### config.mk
export PLATFORM = asap7
export DESIGN_NAME = mips_multicycle_ctrl
export DESIGN_NICKNAME = d
export VERILOG_FILES = /design/src/rtl/mips_multicycle_ctrl.sv
export SDC_FILE = /design/constraint.sdc
export NUM_CORES = 1
export LEC_CHECK = 0
export ABC_CLOCK_PERIOD_IN_PS = 340
export BUFFER_PORTS_ARGS = -buffer_cell BUFx2_ASAP7_75t_R
export CAP_MARGIN = 30
export CORE_ASPECT_RATIO = 0.9
export CORE_UTILIZATION = 38
export CORNER = TC
export CTS_CLUSTER_DIAMETER = 10
export DETAILED_ROUTE_END_ITERATION = 10
export GPL_TIMING_DRIVEN = 0
export PLACE_DENSITY = 0.58
export SKIP_LAST_GASP = 1
export SYNTH_ARGS = -nofsm -noshare
export SYNTH_HDL_FRONTEND = slang
export SYNTH_SLANG_ARGS = --single-unit
export TNS_END_PERCENT = 1
### constraint.sdc
# times in ps, capacitances in fF
create_clock -name clk -period 340 [get_ports clk]
set_input_delay 34 -clock clk [delete_from_list [all_inputs] [get_ports clk]]
set_output_delay 34 -clock clk [all_outputs]
set_load 1 [all_outputs]
### src/rtl/mips_multicycle_ctrl.sv
// Multi-cycle MIPS32 control sequencer: decodes the IR opcode and steps the shared-memory datapath
// through fetch/decode/execute, stalling on mem_ready and trapping on unsupported opcodes.
module mips_multicycle_ctrl #(
    parameter int CNT_W = 32
) (
    input  logic             clk,
    input  logic             rst,
    input  logic             run,
    input  logic [5:0]       opcode,
    input  logic             mem_ready,
    output logic             PCWrite,
    output logic             PCWriteCond,
    output logic             IorD,
    output logic             MemRead,
    output logic             MemWrite,
    output logic             IRWrite,
    output logic             MemToReg,
    output logic             RegDst,
    output logic             RegWrite,
    output logic             ALUSrcA,
    output logic [1:0]       ALUSrcB,
    output logic [1:0]       ALUOp,
    output logic [1:0]       PCSource,
    output logic [3:0]       state,
    output logic             trap,
    output logic [CNT_W-1:0] instr_count
);

    localparam logic [5:0] OP_RTYPE = 6'b000000;
    localparam logic [5:0] OP_LW    = 6'b100011;
    localparam logic [5:0] OP_SW    = 6'b101011;
    localparam logic [5:0] OP_BEQ   = 6'b000100;
    localparam logic [5:0] OP_J     = 6'b000010;
    localparam logic [5:0] OP_ADDI  = 6'b001000;

    typedef enum logic [3:0] {
        IDLE   = 4'd0,
        FETCH  = 4'd1,
        DECODE = 4'd2,
        MEMADR = 4'd3,
        MEMRD  = 4'd4,
        MEMWB  = 4'd5,
        MEMWR  = 4'd6,
        EXEC   = 4'd7,
        RWB    = 4'd8,
        BRANCH = 4'd9,
        JUMP   = 4'd10,
        ADDIEX = 4'd11,
        ADDIWB = 4'd12,
        TRAP   = 4'd13
    } state_t;

    typedef struct packed {
        logic       pc_write;
        logic       pc_write_cond;
        logic       iord;
        logic       mem_read;
        logic       mem_write;
        logic       mem_to_reg;
        logic       reg_dst;
        logic       reg_write;
        logic       alu_src_a;
        logic [1:0] alu_src_b;
        logic [1:0] alu_op;
        logic [1:0] pc_source;
    } ctrl_t;

    state_t state_q;
    state_t next_state;
    ctrl_t  ctrl_q;
    logic   retire;
    logic   fetch_strobe;

    // Moore part of the control word for a given state; the registered copy is loaded from the
    // next state so the outputs line up with the state they belong to.
    function automatic ctrl_t decode_ctrl(input state_t s);
        ctrl_t c;
        c = '0;
        case (s)
            FETCH: begin
                c.mem_read  = 1'b1;
                c.alu_src_b = 2'b01;
            end
            DECODE: c.alu_src_b = 2'b11;
            MEMADR: begin
                c.alu_src_a = 1'b1;
                c.alu_src_b = 2'b10;
            end
            MEMRD: begin
                c.mem_read = 1'b1;
                c.iord     = 1'b1;
            end
            MEMWB: begin
                c.mem_to_reg = 1'b1;
                c.reg_write  = 1'b1;
            end
            MEMWR: begin
                c.mem_write = 1'b1;
                c.iord      = 1'b1;
            end
            EXEC: begin
                c.alu_src_a = 1'b1;
                c.alu_op    = 2'b10;
            end
            RWB: begin
                c.reg_dst   = 1'b1;
                c.reg_write = 1'b1;
            end
            BRANCH: begin
                c.alu_src_a     = 1'b1;
                c.alu_op        = 2'b01;
                c.pc_write_cond = 1'b1;
                c.pc_source     = 2'b01;
            end
            JUMP: begin
                c.pc_write  = 1'b1;
                c.pc_source = 2'b10;
            end
            ADDIEX: begin
                c.alu_src_a = 1'b1;
                c.alu_src_b = 2'b10;
            end
            ADDIWB: c.reg_write = 1'b1;
            default: c = '0;
        endcase
        return c;
    endfunction

    // Retiring states share one exit: go straight to the next fetch or park in IDLE depending on run.
    always_comb begin
        next_state = state_q;
        retire     = 1'b0;
        case (state_q)
            IDLE:   if (run) next_state = FETCH;
            FETCH:  if (mem_ready) next_state = DECODE;
            DECODE: begin
                case (opcode)
                    OP_RTYPE:     next_state = EXEC;
                    OP_LW, OP_SW: next_state = MEMADR;
                    OP_BEQ:       next_state = BRANCH;
                    OP_J:         next_state = JUMP;
                    OP_ADDI:      next_state = ADDIEX;
                    default:      next_state = TRAP;
                endcase
            end
            MEMADR: begin
                if (opcode == OP_LW)      next_state = MEMRD;
                else if (opcode == OP_SW) next_state = MEMWR;
                else                      next_state = TRAP;
            end
            MEMRD:  if (mem_ready) next_state = MEMWB;
            MEMWR:  if (mem_ready) retire = 1'b1;
            EXEC:   next_state = RWB;
            ADDIEX: next_state = ADDIWB;
            MEMWB, RWB, BRANCH, JUMP, ADDIWB: retire = 1'b1;
            TRAP:   next_state = TRAP;
            default: next_state = IDLE;
        endcase
        if (retire) next_state = run ? FETCH : IDLE;
    end

    always_ff @(posedge clk or negedge rst) begin
        if (!rst) begin
            state_q     <= IDLE;
            ctrl_q      <= '0;
            trap        <= 1'b0;
            instr_count <= '0;
        end else begin
            state_q <= next_state;
            ctrl_q  <= decode_ctrl(next_state);
            if (next_state == TRAP) trap <= 1'b1;
            if (retire) instr_count <= instr_count + CNT_W'(1);
        end
    end

    // IR and PC are only loaded on the cycle the fetch read actually completes.
    assign fetch_strobe = (state_q == FETCH) && mem_ready;

    assign PCWrite     = ctrl_q.pc_write | fetch_strobe;
    assign IRWrite     = fetch_strobe;
    assign PCWriteCond = ctrl_q.pc_write_cond;
    assign IorD        = ctrl_q.iord;
    assign MemRead     = ctrl_q.mem_read;
    assign MemWrite    = ctrl_q.mem_write;
    assign MemToReg    = ctrl_q.mem_to_reg;
    assign RegDst      = ctrl_q.reg_dst;
    assign RegWrite    = ctrl_q.reg_write;
    assign ALUSrcA     = ctrl_q.alu_src_a;
    assign ALUSrcB     = ctrl_q.alu_src_b;
    assign ALUOp       = ctrl_q.alu_op;
    assign PCSource    = ctrl_q.pc_source;
    assign state       = state_q;

endmodule
### asap7_excerpts/config.mk
# Some lines of asap7/config.mk
# The design's config.mk overrides what is set with ?=.
export DONT_USE_CELLS          = *x1p*_ASAP7* *xp*_ASAP7*
export DONT_USE_CELLS          += SDF* ICG*
export PLACE_DENSITY ?= 0.60
export MIN_ROUTING_LAYER       ?= M2
export MIN_CLK_ROUTING_LAYER   ?= M4
export MAX_ROUTING_LAYER       ?= M7
### asap7_excerpts/tech.lef
# Some lines of asap7/lef/asap7_tech_1x_201209.lef
LAYER M1
  TYPE ROUTING ;
  DIRECTION VERTICAL ;
  PITCH 0.036 ;
  WIDTH 0.018 ;
END M1
LAYER M2
  TYPE ROUTING ;
  DIRECTION HORIZONTAL ;
  WIDTH 0.018 ;
  PITCH 0.045 0.036 ;
END M2
LAYER M3
  TYPE ROUTING ;
  DIRECTION VERTICAL ;
  PITCH 0.036 ;
  WIDTH 0.018 ;
END M3
LAYER M4
  TYPE ROUTING ;
  DIRECTION HORIZONTAL ;
  PITCH 0.048 ;
  WIDTH 0.024 ;
END M4
LAYER M5
  TYPE ROUTING ;
  DIRECTION VERTICAL ;
  PITCH 0.048 ;
  WIDTH 0.024 ;
END M5
LAYER M6
  TYPE ROUTING ;
  DIRECTION HORIZONTAL ;
  PITCH 0.064 ;
  WIDTH 0.032 ;
END M6
LAYER M7
  TYPE ROUTING ;
  DIRECTION VERTICAL ;
  PITCH 0.064 ;
  WIDTH 0.032 ;
  TYPE ROUTING ;
  DIRECTION VERTICAL ;
END M7
# Some lines of asap7/lef/asap7sc7p5t_28_R_1x_220121a.lef
SITE asap7sc7p5t
  CLASS CORE ;
  SIZE 0.054 BY 0.270 ;
END asap7sc7p5t
### asap7_excerpts/setRC.tcl
# Some lines of asap7/setRC.tcl
# kohm/um and fF/um, for estimates until the routed wires are extracted.
set_layer_rc -layer M2 -resistance 4.62311E-02 -capacitance 1.84542E-01
set_layer_rc -layer M3 -resistance 3.63251E-02 -capacitance 1.53955E-01
set_layer_rc -layer M4 -resistance 2.03083E-02 -capacitance 1.89434E-01
set_layer_rc -layer M5 -resistance 1.93005E-02 -capacitance 1.71593E-01
set_layer_rc -layer M6 -resistance 1.18619E-02 -capacitance 1.76146E-01
set_layer_rc -layer M7 -resistance 1.25311E-02 -capacitance 1.47030E-01
set_wire_rc -signal -resistance 3.23151E-02 -capacitance 1.73323E-01
set_wire_rc -clock -resistance 5.13971E-02 -capacitance 1.44549E-01
### asap7_excerpts/cells.lib
/* An excerpt, not the whole library; the values are those that the flow read. It holds, for a
   selection of cell families, the type with the most instances after synthesis (run 1). Some cells
   of the worst setup path after layout (run 1) are included. Delay tables are given for some arcs
   of that path, cut to the rows and columns near its slews and loads. Of an arc's conditions, only
   those that set its delay on the path are kept. Further tables are examples, with their first few
   index points only. All files have the units and conditions of the first. Everything else is left
   out. */
/* asap7/lib/NLDM/asap7sc7p5t_INVBUF_RVT_TT_nldm_220122.lib.gz */
library (asap7sc7p5t_INVBUF_RVT_TT_nldm_211120) {
  delay_model : table_lookup;
  capacitive_load_unit (1,ff);
  leakage_power_unit : "1pW";
  time_unit : "1ps";
  voltage_unit : "1V";
  nom_temperature : 25;
  nom_voltage : 0.7;
  operating_conditions (PVT_0P7V_25C) {
    process : 1;
    temperature : 25;
    voltage : 0.7;
  }
  lu_table_template (delay_template_7x7_x1) {
    variable_1 : input_net_transition;
    variable_2 : total_output_net_capacitance;
  }
  cell (BUFx6f_ASAP7_75t_R) {
    area : 0.1458;
    pin (Y) {
      direction : output;
      function : "A";
      timing () {
        related_pin : "A";
        timing_sense : positive_unate;
        timing_type : combinational;
        cell_fall (delay_template_7x7_x1) {
          index_1 ("20, 40, 80");
          index_2 ("2.88, 5.76");
          values ( \
            "21.2604, 23.4789", \
            "27.2737, 29.6023", \
            "35.5785, 38.1133" \
          );
        }
      }
    }
    pin (A) {
      direction : input;
      capacitance : 1.20287;
      rise_capacitance : 1.20169;
      fall_capacitance : 1.20287;
    }
  }
  cell (INVx1_ASAP7_75t_R) {
    area : 0.04374;
    leakage_power () {
      value : 51.1588;
    }
    pin (Y) {
      direction : output;
      function : "!A";
    }
    pin (A) {
      direction : input;
      capacitance : 0.619928;
      rise_capacitance : 0.619928;
      fall_capacitance : 0.619647;
    }
  }
}
/* asap7/lib/NLDM/asap7sc7p5t_SEQ_RVT_TT_nldm_220123.lib */
library (asap7sc7p5t_SEQ_RVT_TT_nldm_220123) {
  lu_table_template (delay_template_7x7) {
    variable_1 : input_net_transition;
    variable_2 : total_output_net_capacitance;
  }
  power_lut_template (passive_power_template_7x1) {
    variable_1 : input_transition_time;
  }
  cell (DFFASRHQNx1_ASAP7_75t_R) {
    area : 0.37908;
    leakage_power () {
      value : 288.555;
    }
    pin (QN) {
      direction : output;
      function : "IQN";
      timing () {
        related_pin : "CLK";
        timing_sense : non_unate;
        timing_type : rising_edge;
        cell_fall (delay_template_7x7) {
          index_1 ("20, 40, 80");
          index_2 ("0.72, 1.44");
          values ( \
            "57.3852, 63.2169", \
            "63.0432, 68.8819", \
            "71.2421, 77.1001" \
          );
        }
      }
    }
    pin (CLK) {
      direction : input;
      capacitance : 0.462899;
      rise_capacitance : 0.462899;
      fall_capacitance : 0.461096;
      internal_power () {
        when : "(!D * !RESETN * !SETN * !QN)";
        rise_power (passive_power_template_7x1) {
          index_1 ("5, 10");
          values ( \
            "0.267014, 0.264108" \
          );
        }
      }
    }
    pin (D) {
      direction : input;
      capacitance : 0.561679;
      rise_capacitance : 0.561679;
      fall_capacitance : 0.558755;
    }
    pin (RESETN) {
      direction : input;
      capacitance : 0.73979;
      rise_capacitance : 0.73979;
      fall_capacitance : 0.737324;
    }
    pin (SETN) {
      direction : input;
      capacitance : 1.07945;
      rise_capacitance : 1.07724;
      fall_capacitance : 1.07945;
    }
    ff (IQN,IQNN) {
      clear : "!SETN";
      clocked_on : "CLK";
      next_state : "!D";
      preset : "!RESETN";
    }
  }
}
/* asap7/lib/NLDM/asap7sc7p5t_SIMPLE_RVT_TT_nldm_211120.lib.gz */
library (asap7sc7p5t_SIMPLE_RVT_TT_nldm_211120) {
  lu_table_template (delay_template_7x7_x1) {
    variable_1 : input_net_transition;
    variable_2 : total_output_net_capacitance;
  }
  cell (AND2x2_ASAP7_75t_R) {
    area : 0.08748;
    leakage_power () {
      value : 149.786;
    }
    pin (Y) {
      direction : output;
      function : "(A * B)";
    }
    pin (A) {
      direction : input;
      capacitance : 0.483326;
      rise_capacitance : 0.483326;
      fall_capacitance : 0.470103;
    }
    pin (B) {
      direction : input;
      capacitance : 0.526322;
      rise_capacitance : 0.526025;
      fall_capacitance : 0.526322;
    }
  }
  cell (OR5x1_ASAP7_75t_R) {
    area : 0.11664;
    pin (Y) {
      direction : output;
      function : "(A) + (B) + (C) + (D) + (E)";
      timing () {
        related_pin : "C";
        timing_sense : positive_unate;
        timing_type : combinational;
        cell_fall (delay_template_7x7_x1) {
          index_1 ("20, 40, 80");
          index_2 ("0.72, 1.44, 2.88, 5.76");
          values ( \
            "46.1618, 50.6988, 57.9767, 69.8347", \
            "50.0224, 54.5835, 61.8386, 73.7033", \
            "56.4011, 61.1034, 68.5777, 80.5696" \
          );
        }
      }
      timing () {
        related_pin : "D";
        timing_sense : positive_unate;
        timing_type : combinational;
        cell_fall (delay_template_7x7_x1) {
          index_1 ("20, 40");
          index_2 ("0.72, 1.44, 2.88");
          values ( \
            "47.8468, 52.3726, 59.6515", \
            "51.3961, 55.9351, 63.1926" \
          );
        }
      }
    }
    pin (A) {
      direction : input;
      capacitance : 0.516661;
      rise_capacitance : 0.516661;
      fall_capacitance : 0.515297;
    }
    pin (B) {
      direction : input;
      capacitance : 0.469667;
      rise_capacitance : 0.458156;
      fall_capacitance : 0.469667;
    }
    pin (C) {
      direction : input;
      capacitance : 0.468006;
      rise_capacitance : 0.456165;
      fall_capacitance : 0.468006;
    }
    pin (D) {
      direction : input;
      capacitance : 0.468636;
      rise_capacitance : 0.457041;
      fall_capacitance : 0.468636;
    }
    pin (E) {
      direction : input;
      capacitance : 0.505944;
      rise_capacitance : 0.493509;
      fall_capacitance : 0.505944;
    }
  }
  cell (XNOR2x1_ASAP7_75t_R) {
    area : 0.17496;
    pin (Y) {
      direction : output;
      function : "(A * B) + (!A * !B)";
      timing () {
        related_pin : "B";
        timing_sense : negative_unate;
        timing_type : combinational;
        when : "!A";
        cell_rise (delay_template_7x7_x1) {
          index_1 ("20, 40");
          index_2 ("0.72, 1.44");
          values ( \
            "13.9732, 17.0987", \
            "17.5456, 21.2578" \
          );
        }
      }
    }
    pin (A) {
      direction : input;
      capacitance : 1.51956;
      rise_capacitance : 1.48636;
      fall_capacitance : 1.51956;
    }
    pin (B) {
      direction : input;
      capacitance : 1.51635;
      rise_capacitance : 1.50544;
      fall_capacitance : 1.51635;
    }
  }
  cell (XNOR2x2_ASAP7_75t_R) {
    area : 0.16038;
    leakage_power () {
      value : 236.537;
    }
    pin (Y) {
      direction : output;
      function : "(A * B) + (!A * !B)";
    }
    pin (A) {
      direction : input;
      capacitance : 0.972655;
      rise_capacitance : 0.968393;
      fall_capacitance : 0.972655;
    }
    pin (B) {
      direction : input;
      capacitance : 0.940348;
      rise_capacitance : 0.940348;
      fall_capacitance : 0.83577;
    }
  }
}
After elaboration in Yosys (flattened, before gate mapping)
Index checks and enable logic that the tools add are counted.
{ "word_totals": {"reg_bits": 52, "latchBits": 0, "ram_bits": 0, "rom_bits": 0, "inputBits": 10, "out_inout_bits": 53, "elab_cells": 82, "n_memories": 0} }
{ "classes": {"add_sub_neg": 1, "n_mul": 0, "div_mod_pow": 0, "order_cmp": 0, "n_eq_ne": 31, "shifts": 0, "n_mux": 23, "bitwise_logic": 1, "reduce_logical": 11} }
{ "op_table": {"columns": ["op", "count"], "rows": [
  ["$eq 4x4->1 const B", 12],
  ["$pmux 4 s9", 1],
  ["$add 32x1->32 const B", 1],
  ["$eq 4x3->1 const B", 8],
  ["$mux 4", 6],
  ["$pmux 4 s5", 1],
  ["$eq 4x2->1 const B", 4],
  ["$eq 6x6->1 const B", 2],
  ["$mux 1", 11],
  ["$eq 4x1->1 const B", 2],
  ["$pmux 2 s2", 2],
  ["$reduce_or 2->1", 4],
  ["$eq 6x2->1 const B", 1],
  ["$eq 6x3->1 const B", 1],
  ["$eq 6x4->1 const B", 1],
  ["$logic_not 6->1", 1],
  ["$pmux 2 s3", 1],
  ["$reduce_or 6->1", 1],
  ["$reduce_or 5->1", 1],
  ["$logic_not 4->1", 1],
  ["$reduce_or 4->1", 1],
  ["$reduce_or 3->1", 1],
  ["$pmux 1 s2", 1],
  ["$logic_and 1x1->1", 1],
  ["$or 1x1->1", 1]
]} }

Longest topological paths before layout
Gate-level depths: netlist (run 1).
{ "logic_depth": {"depth_word": 8, "ltp_mapped": 9} }

Worst setup path after synthesis (run 1)
OpenSTA, ideal clock, no wires.
{ "synth_timing": {"kind": "register to register", "from": "register instr_count[0]", "to": "register instr_count[29]", "setup_ps": 24.9, "arrival_time_ps": 369.0, "required_time_ps": 315.1, "slack_ps": -53.9, "stages_incl_launch_ff": 8, "synth_period_minus_slack_ps": 393.9, "path_cell_list": "DFFASRHQNx1 OR4x1 OR5x1 OR5x1 OR5x1 BUFx6f OR4x1 XNOR2x1"} }
{ "synth_via": {"elab_chain_len": 1} }
{ "synth_rtl": {"columns": ["element", "line", "text"], "rows": [
  ["from (decl)", "26", "output logic [CNT_W-1:0] instr_count"],
  ["from (signal assigned)", "172", "if (retire) instr_count <= instr_count + CNT_W'(1);"],
  ["$add 32x1->32", "172", null]
]} }
No other way between the ends.
A chain may end at the register's enable or synchronous reset.

Final worst setup path (run 1)
{ "layout_timing": {"from": "register instr_count[2]", "to": "register instr_count[29]"} }
Same word-level chain as after synthesis.

Cells and area after synthesis (run 1), for the excerpt's cell types
{ "synth_cells_by_type": {"columns": ["cell", "count", "total_area_um2"], "rows": [
  ["INVx1", 57, 2.493],
  ["DFFASRHQNx1", 49, 18.575],
  ["XNOR2x2", 22, 3.528],
  ["AND2x2", 16, 1.400],
  ["OR5x1", 8, 0.933],
  ["XNOR2x1", 5, 0.875],
  ["BUFx6f", 1, 0.146],
  ["other types (22)", 108, 10.731],
  ["all cells", 266, 38.681]
]} }

Slew, load and delay along the final worst setup path (run 1)
Extracted parasitics: loads include the wires, and delays are computed at the effective capacitance, not at the whole load.
{ "layout_path_start": {"kind": "register to register", "launch_clk_at_ps": 53.9} }
{ "layout_path_arcs": {"columns": ["cell", "pins", "edge_in_out", "input_wire_delay_ps", "in_slew_ps", "load_cap_fF", "cell_delay_ps"], "rows": [
  ["DFFASRHQNx1", "CLK->QN", "rise->fall", 0.0, 40.6, 1.26, 67.6],
  ["OR4x1", "C->Y", "fall->fall", 0.1, 26.0, 2.21, 47.7],
  ["OR5x1", "D->Y", "fall->fall", 0.3, 25.1, 1.59, 53.9],
  ["OR5x1", "C->Y", "fall->fall", 0.3, 23.0, 1.85, 53.2],
  ["OR5x1", "D->Y", "fall->fall", 0.3, 25.1, 1.41, 53.0],
  ["BUFx6f", "A->Y", "fall->fall", 0.1, 21.6, 5.16, 23.2],
  ["OR4x1", "B->Y", "fall->fall", 0.6, 11.3, 1.55, 40.2],
  ["XNOR2x1", "B->Y", "fall->rise", 0.1, 20.6, 0.88, 14.8]
]} }
{ "layout_path_end": {"arrival_time_ps": 409.3, "required_time_ps": 376.6, "slack_ps": -32.7} }

==> summary.md, run 1 <==
| Metric | Value |
|---|---|
| Status | complete, but fails checks |
| Failing checks | setup timing |
| Top-area cell type share of the netlist area | 48.0% |
| Post-placement cell area | 47.3 sq um |
| Floorplan row count | 35 |
| Crit Path Max Fanout | 7 |
| Final wirelength | 723 microns |
| WL/cell | 1.56 microns |
| Max IR drop VDD | 0.00279 V |
| TritonCTS Sinks | 49 |
| Synth Cell Area | around 39 sq um |
| R2r endpoint | instr_count[29] |
| #FFs+latches synth | 49 |
| Largest net degree at the start of global routing | 50 |
| Clk_skew | ~5.5 ps |
| GR Util All Layers | under 10% |
| Sw frac | between 30% and 40% |
| Gate Count Post-Synth | 266 |
| Die W | 12.6 microns |
| Internal reg-to-reg setup slack | -33 ps |
| Worst-skew pair later-pin latency | 56 ps |
| Initial DRC count | 54 |
| Yosys cell types | 29 |
| Drt via density | 5.90 |
| Initial Util | 38.7% |
| Pwr per Cell Area | 11,700 nW/um^2 |
| Final setup vio count | 14 |
| Vias in the first global route | 2,565 |
| Power share of the clock group | 13.5% |
| Most common cell in the netlist | INVx1 |
| Worst slew pin tran | 219 ps |
| DP HPWL | between 500 and 600 microns |
| Routability cong. | 0.509 |
| RSZ-0062 raised after global routing | yes |
| Ports | 63 |
| Fin. max-slew vios | 0 |
| CP most frequent cell | OR5x1 |
| Critical R2R Launch | instr_count[2] |
| Crit path kind | reg2reg |
| WL M2 | 302 microns |
| Leakage | 0.0368 uW |
| Global route overflow | 0 |
| Net Sw Power | 225 uW |
| Area growth syn-to-layout | 26.1% |
| Post-synthesis sequential area ratio | 48.0% |
| Max cap viols | 0 |
| Synth Flop Type | DFFASRHQNx1 |
| CP Capture Type | register |
| Core box area | 100 sq um |
| Worst Reg-to-Reg Cells | 7 |
| HP Class | in2async |
| Clock Tree Buf Depth | 2 |
| Layout fillers | 559 |
| Synth cell count leaders | INVx1 (57), DFFASRHQNx1 (49), XNOR2x2 (22) |
| Crit-path cells | OR4x1 > OR5x1 > OR5x1 > OR5x1 > BUFx6f > OR4x1 > XNOR2x1 |
| Ys async rst share | 100% |
| Slowest stage delay, CP | 68 ps |
| Yosys warns | 1 |
| Clk slew on worst S/H paths | approximately 42 ps |
| Seq pwr share | roughly a third |
| Int Pwr | 347 uW |
| Tot Pwr | 573 uW |
| Antenna viol nets, final | 0 |
| Fmax | 2680 MHz |
| DR DRC count | 0 |
| Post-route minimum period | between 300 and 400 ps |
| Post-synthesis average cell area | 0.145 sq um |
| Root buf cell | BUFx2 |
| CTS tree | built |
| First-pass GRT wire length | 1180 microns |
| WP data required | 377 ps |
| CP max-delay cell | DFFASRHQNx1 |
| M4 WL | approximately 44 microns |
| Nets | 403 |
| DR pass1 iterations | 3 |
| Buffers on Ports | 62 |
| Layout cell share with drive strength beyond 1 | 35.7% |
| CTS Buf Count | 5 |
| Fin. Hold Viols | 0 |
| Via count | approximately 2.7k |
| Cell area after layout | approximately 49 sq um |
| Wire length on M3 | roughly 340 microns |
| Startpoint types | register |
| Setup Slack @ Placement | -76.6 ps |
| Top cells by area, synth | DFFASRHQNx1 (48%), XNOR2x2 (9.1%), INVx1 (6.4%) |
| Final period utilization | 110% |
| Area leader, netlist | DFFASRHQNx1 |
| Die Ht | 11.6 microns |
| CP arrival | 409 ps |
| Gate power share | approximately 54% |
| N_diodes | 0 |
| Post-CTS Resized | 0 |
| H-tree Lvls | 2 |
| Final WS setup | -32.7 ps |
| Die area | 146 sq um |
| Slew HR | 31.5% |
==> cells in the final DEF (no fill, tap or decap), drive strengths merged <==
cell       count
BUF           88
INV           57
DFFASRHQN     49
TIEHI         49
XNOR2         27
OR3           16
AND2          16
OR4           12
AO21          10
AND3          10
NOR2           9
OR5            8
NAND2          7
AO32           6
OR2            6
OAI21          5
AND4           4
OA21           2
OA211          2
AO31           2
AND5           1
NAND3          1
XOR2           1
OA31           1
AOI221         1
AOI21          1
NOR3           1
==> metal layers <==
metal / GRT usage [%] / vias up / share of wire, %
M7: 0 / - / 0
M4: 1.75 / 36 / 6.1
M6: 0 / 0 / 0
M1: - / 1062 / -
M5: 2.42 / 0 / 4.7
M2: 14.4 / 1502 / 42
M3: 11.4 / 125 / 47
==> final cells by class <==
class	instances	area, sq um	share of cell area [%]
flip-flops and latches	49	18.6	38.1
well taps	70	2.04	4.19
tie cells	49	2.14	4.39
repair buffers	72	5.38	11.0
plain buffers	10	0.802	1.64
inverters	57	2.49	5.11
clock buffers	6	0.569	1.17
multi-input cells	149	16.8	34.4
==> what timing repair did <==
item	CTS	global route
setup endpoints to repair	17	21
endpoints found under the hold margin	1	0
hold buffers	1	0
pin swaps	4	4
setup buffers	6	3
==> critical path: cells and delay by family, from the launching register on <==
family / cells / cell delay, ps
XOR/XNOR: 1 / 15
buffers and inverters: 1 / 23
flip-flops: 1 / 68
AND/OR/NAND/NOR: 5 / 248
==> cells by family after synthesis <==
group           share of synthesized area [%]
compound gates                           9.31
buf+inv                                  8.52
simple gates                             22.2
xor+xnor                                 11.8
flops                                    48.0
other cells                             0.113
==> stage by stage <==
step,std cells,hold slack (ps),TNS (ps),utilization (%)
2_1_floorplan,314,12.8,-316,-
3_3_place_gp,446,63.5,-502,47.3
3_5_place_dp,446,63.4,-539,47.3
4_1_cts,459,12.6,-252,48.5
5_1_grt,462,10.9,-424,48.8
6_report,462,14.3,-242,48.8
==> flip-flops by register name, indices dropped and copies added (netlist names) <==
register / count
instr_count: 32
state: 4
ALUSrcB: 2
PCSource: 2
ALUOp: 1
ALUSrcA: 1
IorD: 1
MemRead: 1
MemToReg: 1
MemWrite: 1
RegDst: 1
RegWrite: 1
trap: 1
==> power by group through the flow <==
stage / clock [uW] / sequential [uW] / combinational [uW]
finish: 77.2 / 186 / 309
global route: 84.7 / 188 / 327
CTS: 80.2 / 186 / 308
detailed placement: 0 / 193 / 298
global placement: 0 / 193 / 297
floorplan: 0 / 190 / 229
==> worst max-delay path by stage <==
stage	from	to	depth (start not counted)
floorplan	instr_count[0]	instr_count[29]	7
global placement	instr_count[0]	instr_count[29]	7
detailed placement	instr_count[0]	instr_count[29]	7
CTS	instr_count[3]	instr_count[29]	7
global route	instr_count[0]	instr_count[31]	7
finish	instr_count[2]	instr_count[29]	7
No activity file was read; power rests on OpenSTA's default activity.
==> run 2: changes to the inputs <==
--- a/config.mk
+++ b/config.mk
@@ -15,6 +15,7 @@
 export DETAILED_ROUTE_END_ITERATION = 10
 export GPL_TIMING_DRIVEN = 0
 export PLACE_DENSITY = 0.58
+export REMOVE_ABC_BUFFERS = 1
 export SKIP_LAST_GASP = 1
 export SYNTH_ARGS = -nofsm -noshare
 export SYNTH_HDL_FRONTEND = slang
==> run 2 against run 1 <==
The flow still finishes with violations (setup timing). Largest cell class unchanged. Register-to-register slack worse by 3 ps. Die area unchanged. Sequential share of layout area up 0.068 points. Setup slack worse by 2.8 ps.
==> summary.md, run 2 (synthesis gave the netlist of run 1 again) <==
| Metric | Value |
|---|---|
| Fin. max-slew vios | 0 (unchanged) |
| Layout fillers | 546 (-2.3%) |
| Area growth syn-to-layout | 25.9% |
| Sw frac | 40.4% (+1.1 points) |
| Clock Tree Buf Depth | 2 (unchanged) |
| Worst setup startpoint | instr_count[0] |
| Pwr per Cell Area | 11,700 nW/um^2 (-0.36%) |
| Max FFs per register | 32 (unchanged) |
| Final wirelength | 721 microns (-0.28%) |
| Final setup vio count | 13 (-1) |
| H-tree Lvls | 2 (unchanged) |
| Root buf cell | BUFx2 |
| Antenna viol nets, final | 0 (unchanged) |
| Post-route minimum period | 375 ps (+2.79 ps) |
| DR pass1 iterations | 5 (+2) |
| Startpoint types | register |
| Fmax | 2660 MHz (-0.74%) |
| Setup tns final | -269 ps (-26.6 ps) |
| RSZ-0062 raised after global routing | yes |
| Slew HR | 33.9% (+2.4 points) |
| TritonCTS Sinks | 49 (unchanged) |
| Commonest non-fill, non-tap cell in the layout | BUFx2 |
| Seq pwr share | 33.5% (+1.0 points) |
| Vias in the first global route | 2,597 (+1.2%) |
| Worst-skew pair later-pin latency | 56 ps (about the same) |
| First-pass GRT wire length | 1200 microns (+2.1%) |
| Most frequent cells in the layout | BUFx2 (70), INVx1 (56), DFFASRHQNx1 (49), TIEHIx1 (49), XNOR2x2 (22) |
| WL/cell | 1.57 microns (+0.16%) |
| Gate power share | 53.3% (-0.7 points) |
| Final WS setup | -35.5 ps (-2.79 ps) |
| Max cap viols | 0 (unchanged) |
| GR Util All Layers | 6.16% (+0.075 points) |
| Placed insts | 436 (-2.2%) |
| Leakage | 0.0366 uW (-0.63%) |
| Largest net degree at the start of global routing | 50 (unchanged) |
| Via count | 2,706 (-0.70%) |
| Fin. Hold Viols | 0 (unchanged) |
| CP Capture Type | register |
| Die W | 12.6 microns (unchanged) |
| Clk slew on worst S/H paths | 43 ps (about the same) |
| N_diodes | 0 (unchanged) |
| CP arrival | 414 ps (+4 ps) |
| Final Non-Filler Cells | 460 (-0.43%) |
| Net Sw Power | 230 uW (+2.2%) |
| Floorplan row count | 35 (unchanged) |
| Initial DRC count | 51 (-5.6%) |
| Power share of the clock group | 13.1% (-0.4 points) |
| Internal reg-to-reg setup slack | -35 ps (-3 ps) |
| Worst Reg-to-Reg Cells | 6 (-1) |
| Buffers on Ports | 62 (unchanged) |
| Worst slew pin tran | 212 ps (-7.76 ps) |
| Nets | 399 (-0.99%) |
| CTS tree | built |
| Drt via density | 5.88 (-0.27%) |
| Initial Util | 38.7% (unchanged) |
| Int Pwr | 339 uW (-2.3%) |
| Largest reg by FF count | instr_count |
| DP HPWL | 532 microns (-3.0%) |
| Status | complete, but fails checks |
| Layout cell share with drive strength beyond 1 | 36.2% (+0.44 points) |
| Worst Setup EP | instr_count[29] |
| CTS Buf Count | 5 (unchanged) |
| Die Ht | 11.6 microns (unchanged) |
| Failing checks | setup timing |
| Critical R2R Launch | instr_count[0] |
| Routability cong. | 0.507 (-0.35%) |
| DR DRC count | 0 (unchanged) |
| Ports | 63 (unchanged) |
| Die area | 146 sq um (unchanged) |
| Final period utilization | 110% (+0.82 points) |
| Crit path kind | reg2reg |
| Clk_skew | 6.27 ps (+0.806 ps) |
| Core box area | 100 sq um (unchanged) |
| Max IR drop VDD | 0.00379 V (+36%) |
| WP data required | 378 ps (+2 ps) |
| R2r endpoint | instr_count[29] |
| Global route overflow | 0 (unchanged) |
| Crit Path Max Fanout | 8 (+1) |
| HP Class | in2reg |
==> run 2: how the worst min path moves through the flow <==
stage                          from  endpoint  slack (ps)  cells past startpoint
after detailed placement  mem_ready  MemToReg          64                      2
after CTS                 mem_ready  MemToReg          11                      3
after floorplan                 rst  ALUOp[1]          13                      0
after global placement         trap      trap          64                      2
final                     mem_ready  MemToReg          13                      3
after global routing      mem_ready  MemToReg          10                      3
==> run 2: per-stage QoR <==
| stage | area (sq um) | worst slack (ps) | utilization, % | hold WS (ps) | power (uW) |
|---|---|---|---|---|---|
| 3_5_place_dp | 46.5 | -82.8 | 46.5 | 63.7 | 477 |
| 6_report | 48.7 | -35.5 | 48.7 | 12.9 | 570 |
| 5_1_grt | 48.7 | -43.7 | 48.7 | 10.2 | 595 |
| 3_3_place_gp | 46.5 | -83.0 | 46.5 | 63.9 | 477 |
| 2_1_floorplan | 40.0 | -58.3 | - | 12.8 | 406 |
| 4_1_cts | 48.6 | -42.4 | 48.6 | 11.5 | 572 |
==> run 2: what timing repair did <==
item                                    CTS  global route
hold buffers                              1             0
gates resized for setup                   3             0
pin swaps                                 5             5
endpoints found under the setup margin   41            24
setup buffers                            14             1
cloned                                    0             0
endpoints found under the hold margin     1             0
==> run 2: power by group through the flow <==
stage / logic, uW / registers, uW / clock network (uW)
after floorplan: 205 / 201 / 0
after global placement: 271 / 206 / 0
final: 304 / 191 / 74.9
after global routing: 320 / 193 / 81.7
after detailed placement: 271 / 206 / 0
after CTS: 304 / 191 / 77.0
==> run 2: final cells by class <==
class                      count  area, sq um  share of cell area, %
clock inverter                 1       0.0875                  0.180
clock buffer                   7        0.510                   1.05
sequential                    49         18.6                   38.2
tap                           70         2.04                   4.19
tie                           49         2.14                   4.40
timing repair buffer          78         5.90                   12.1
multi-input combinational    149         16.9                   34.7
inverter                      57         2.51                   5.15
==> run 2: layer usage <==
metal	wire length, microns	track usage, %
M7	0	0
M6	0	0
M5	28	1.72
M4	60	2.12
M3	353	12.5
M2	278	13.8
==> run 2: critical path, cell delays in order, from the launching register on <==
cell and delay [ps]:
DFFASRHQNx1 70, OR4x1 49, OR5x1 52, OR5x1 51, OR5x2 72, OR4x1 47, XNOR2x1 14
==> run 3: changes to the inputs <==
--- a/config.mk
+++ b/config.mk
@@ -5,12 +5,12 @@
 export SDC_FILE = /design/constraint.sdc
 export NUM_CORES = 1
 export LEC_CHECK = 0
-export ABC_CLOCK_PERIOD_IN_PS = 340
 export BUFFER_PORTS_ARGS = -buffer_cell BUFx2_ASAP7_75t_R
 export CAP_MARGIN = 30
 export CORE_ASPECT_RATIO = 0.9
 export CORE_UTILIZATION = 38
 export CORNER = TC
+export CTS_BUF_LIST = BUFx16f_ASAP7_75t_R
 export CTS_CLUSTER_DIAMETER = 10
 export DETAILED_ROUTE_END_ITERATION = 10
 export GPL_TIMING_DRIVEN = 0
==> run 3 against run 2 <==
The flow still finishes with violations (setup timing). Core utilization up 1.2 points. Maximum frequency grew 2.4%. Clock skew decreased by 2.1 ps. Critical path type unchanged.
==> summary.md, run 3 (synthesis gave the netlist of run 1 again) <==
| Metric | Value |
|---|---|
| Status | complete, but fails checks |
| Failing checks | setup timing |
| CTS Buf Count | 5 (unchanged) |
| Global route overflow | 0 (unchanged) |
| Layout fillers | 552 (+1.1%) |
| Clk_skew | 4.13 ps (-2.14 ps) |
| Die W | 12.6 microns (unchanged) |
| DP HPWL | 532 microns (unchanged) |
| Core box area | 100 sq um (unchanged) |
| Final setup vio count | 11 (-2) |
| Die Ht | 11.6 microns (unchanged) |
| First-pass GRT wire length | 1190 microns (-1.2%) |
| RSZ-0062 raised after global routing | yes |
| Slowest stage delay, CP | 71 ps (-2 ps) |
| Floorplan row count | 35 (unchanged) |
| Buf/Inv on CP | 1 (+1) |
| Routability cong. | 0.507 (unchanged) |
| Fin. max-slew vios | 0 (unchanged) |
| WL/cell | 1.56 microns (-0.62%) |
| DR DRC count | 0 (unchanged) |
| Crit-path cells | OR4x1 > OR5x1 > OR5x1 > OR5x2 > BUFx3 > OAI21x1 > AND2x2 |
| Clk slew on worst S/H paths | 14 ps (-29 ps) |
| Drt via density | 5.84 (-0.67%) |
| Die area | 146 sq um (unchanged) |
| Cell family with most CP delay | simple AND/OR/NAND/NOR gates |
| Most frequent cells in the layout | BUFx2 (62), INVx1 (58), DFFASRHQNx1 (49), TIEHIx1 (49), XNOR2x2 (22) |
| Initial Util | 38.7% (unchanged) |
| Cts hold-fix bufs | 0 (-1) |
| Final wirelength | 715 microns (-0.83%) |
| DR pass1 iterations | 2 (-3) |
| Clock Tree Buf Depth | 2 (unchanged) |
| Initial DRC count | 39 (-24%) |
| Post-route minimum period | 367 ps (-8.96 ps) |
| Commonest non-fill, non-tap cell in the layout | BUFx2 |
| Via count | 2,682 (-0.89%) |
| CP max-delay cell | OR5x2 |
| HP Class | in2reg |
| CP most frequent cell | OR5x1 |
| Max cap viols | 0 (unchanged) |
| CTS tree | built |
| Worst-skew pair later-pin latency | 42 ps (-14 ps) |
| Tot Pwr | 668 uW (+17%) |
| CP Capture Type | register |
| Largest net degree at the start of global routing | 50 (unchanged) |
| Vias in the first global route | 2,540 (-2.2%) |
| Worst slew pin tran | 209 ps (-2.44 ps) |
| Buffers on Ports | 62 (unchanged) |
| Leakage | 0.0389 uW (+6.3%) |
| Final WS setup | -26.5 ps (+8.96 ps) |
| Crit path kind | reg2reg |
| TritonCTS Sinks | 49 (unchanged) |
| N_diodes | 0 (unchanged) |
| Max FFs per register | 32 (unchanged) |
| H-tree Lvls | 2 (unchanged) |
| Fmax | 2730 MHz (+2.4%) |
| Internal reg-to-reg setup slack | -27 ps (+9 ps) |
| Post-placement cell area | 46.5 sq um (unchanged) |
| Nets | 398 (-0.25%) |
| Layout cell share with drive strength beyond 1 | 35.5% (-0.68 points) |
| Antenna viol nets, final | 0 (unchanged) |
| Crit Path Max Fanout | 7 (-1) |
| Area growth syn-to-layout | 29.0% |
| Startpoint types | register |
| Hold Slack | 20.4 ps (+7.52 ps) |
| Final period utilization | 108% (-2.6 points) |
| Cell area after layout | 49.9 sq um (+2.5%) |
| Slew HR | 34.7% (+0.76 points) |
| Max IR drop VDD | 0.00451 V (+19%) |
| CP arrival | 389 ps (-24 ps) |
| Ports | 63 (unchanged) |
| Fin. Hold Viols | 0 (unchanged) |
| WP data required | 363 ps (-16 ps) |
| Largest reg by FF count | instr_count |
| Root buf cell | BUFx16f |
| Pwr per Cell Area | 13,400 nW/um^2 (+14%) |
| GR Util All Layers | 6.11% (-0.053 points) |
## run 3: cell types whose count changed in the layout (fill, tap and decap cells not counted), sizes merged
cell	delta
BUF	-3
INV	+2
## run 3: area by class of cell
type / count / area, sq um / area share, %
clock buffer: 5 / 1.60 / 3.21
clock inverter: 3 / 0.175 / 0.351
tap: 70 / 2.04 / 4.09
timing repair buffer: 77 / 5.95 / 11.9
sequential: 49 / 18.6 / 37.2
tie: 49 / 2.14 / 4.29
inverter: 57 / 2.51 / 5.02
multi-input combinational: 149 / 16.9 / 33.9
## run 3: worst paths after layout
check / endpoint / cells past startpoint / startpoint
max: instr_count[27] / 7 / instr_count[3]
min: MemToReg / 2 / mem_ready
max reg2reg: instr_count[27] / 7 / instr_count[3]
min reg2reg: trap / 2 / trap
max in group asynchronous: MemToReg / 1 / rst
min in group asynchronous: instr_count[31] / 1 / rst
## run 3: power by group
part,internal [uW],switching (uW)
logic,152,156
clock network,104,63.8
registers,171,20.7
## run 3: worst register-to-register path, stage delays in order (launching register included)
cell and delay (ps):
DFFASRHQNx1 62, OR4x1 49, OR5x1 52, OR5x1 52, OR5x2 71, BUFx3 29
OAI21x1 12, AND2x2 21
## run 3: per-stage QoR
| step | worst slack (ps) | cells | setup TNS (ps) | util, % |
|---|---|---|---|---|
| after floorplan | -58.3 | 304 | -444 | - |
| after global placement | -83.0 | 436 | -1211 | 46.5 |
| after detailed placement | -82.8 | 436 | -1195 | 46.5 |
| after CTS | -33.7 | 452 | -301 | 49.2 |
| after global routing | -31.8 | 459 | -301 | 49.9 |
| final | -26.5 | 459 | -201 | 49.9 |
## run 3: layer usage
layer  track usage (%)  wire length (microns)
M2                13.9                    279
M3                12.0                    344
M4                2.20                     61
M5                1.80                     29
M6                   0                      0
M7                   0                      0
## run 3: timing repair
item	in CTS	in global routing
setup endpoints to repair	40	29
pin swaps	4	5
setup buffers	8	7
resized for setup	3	0
gates cloned	0	0
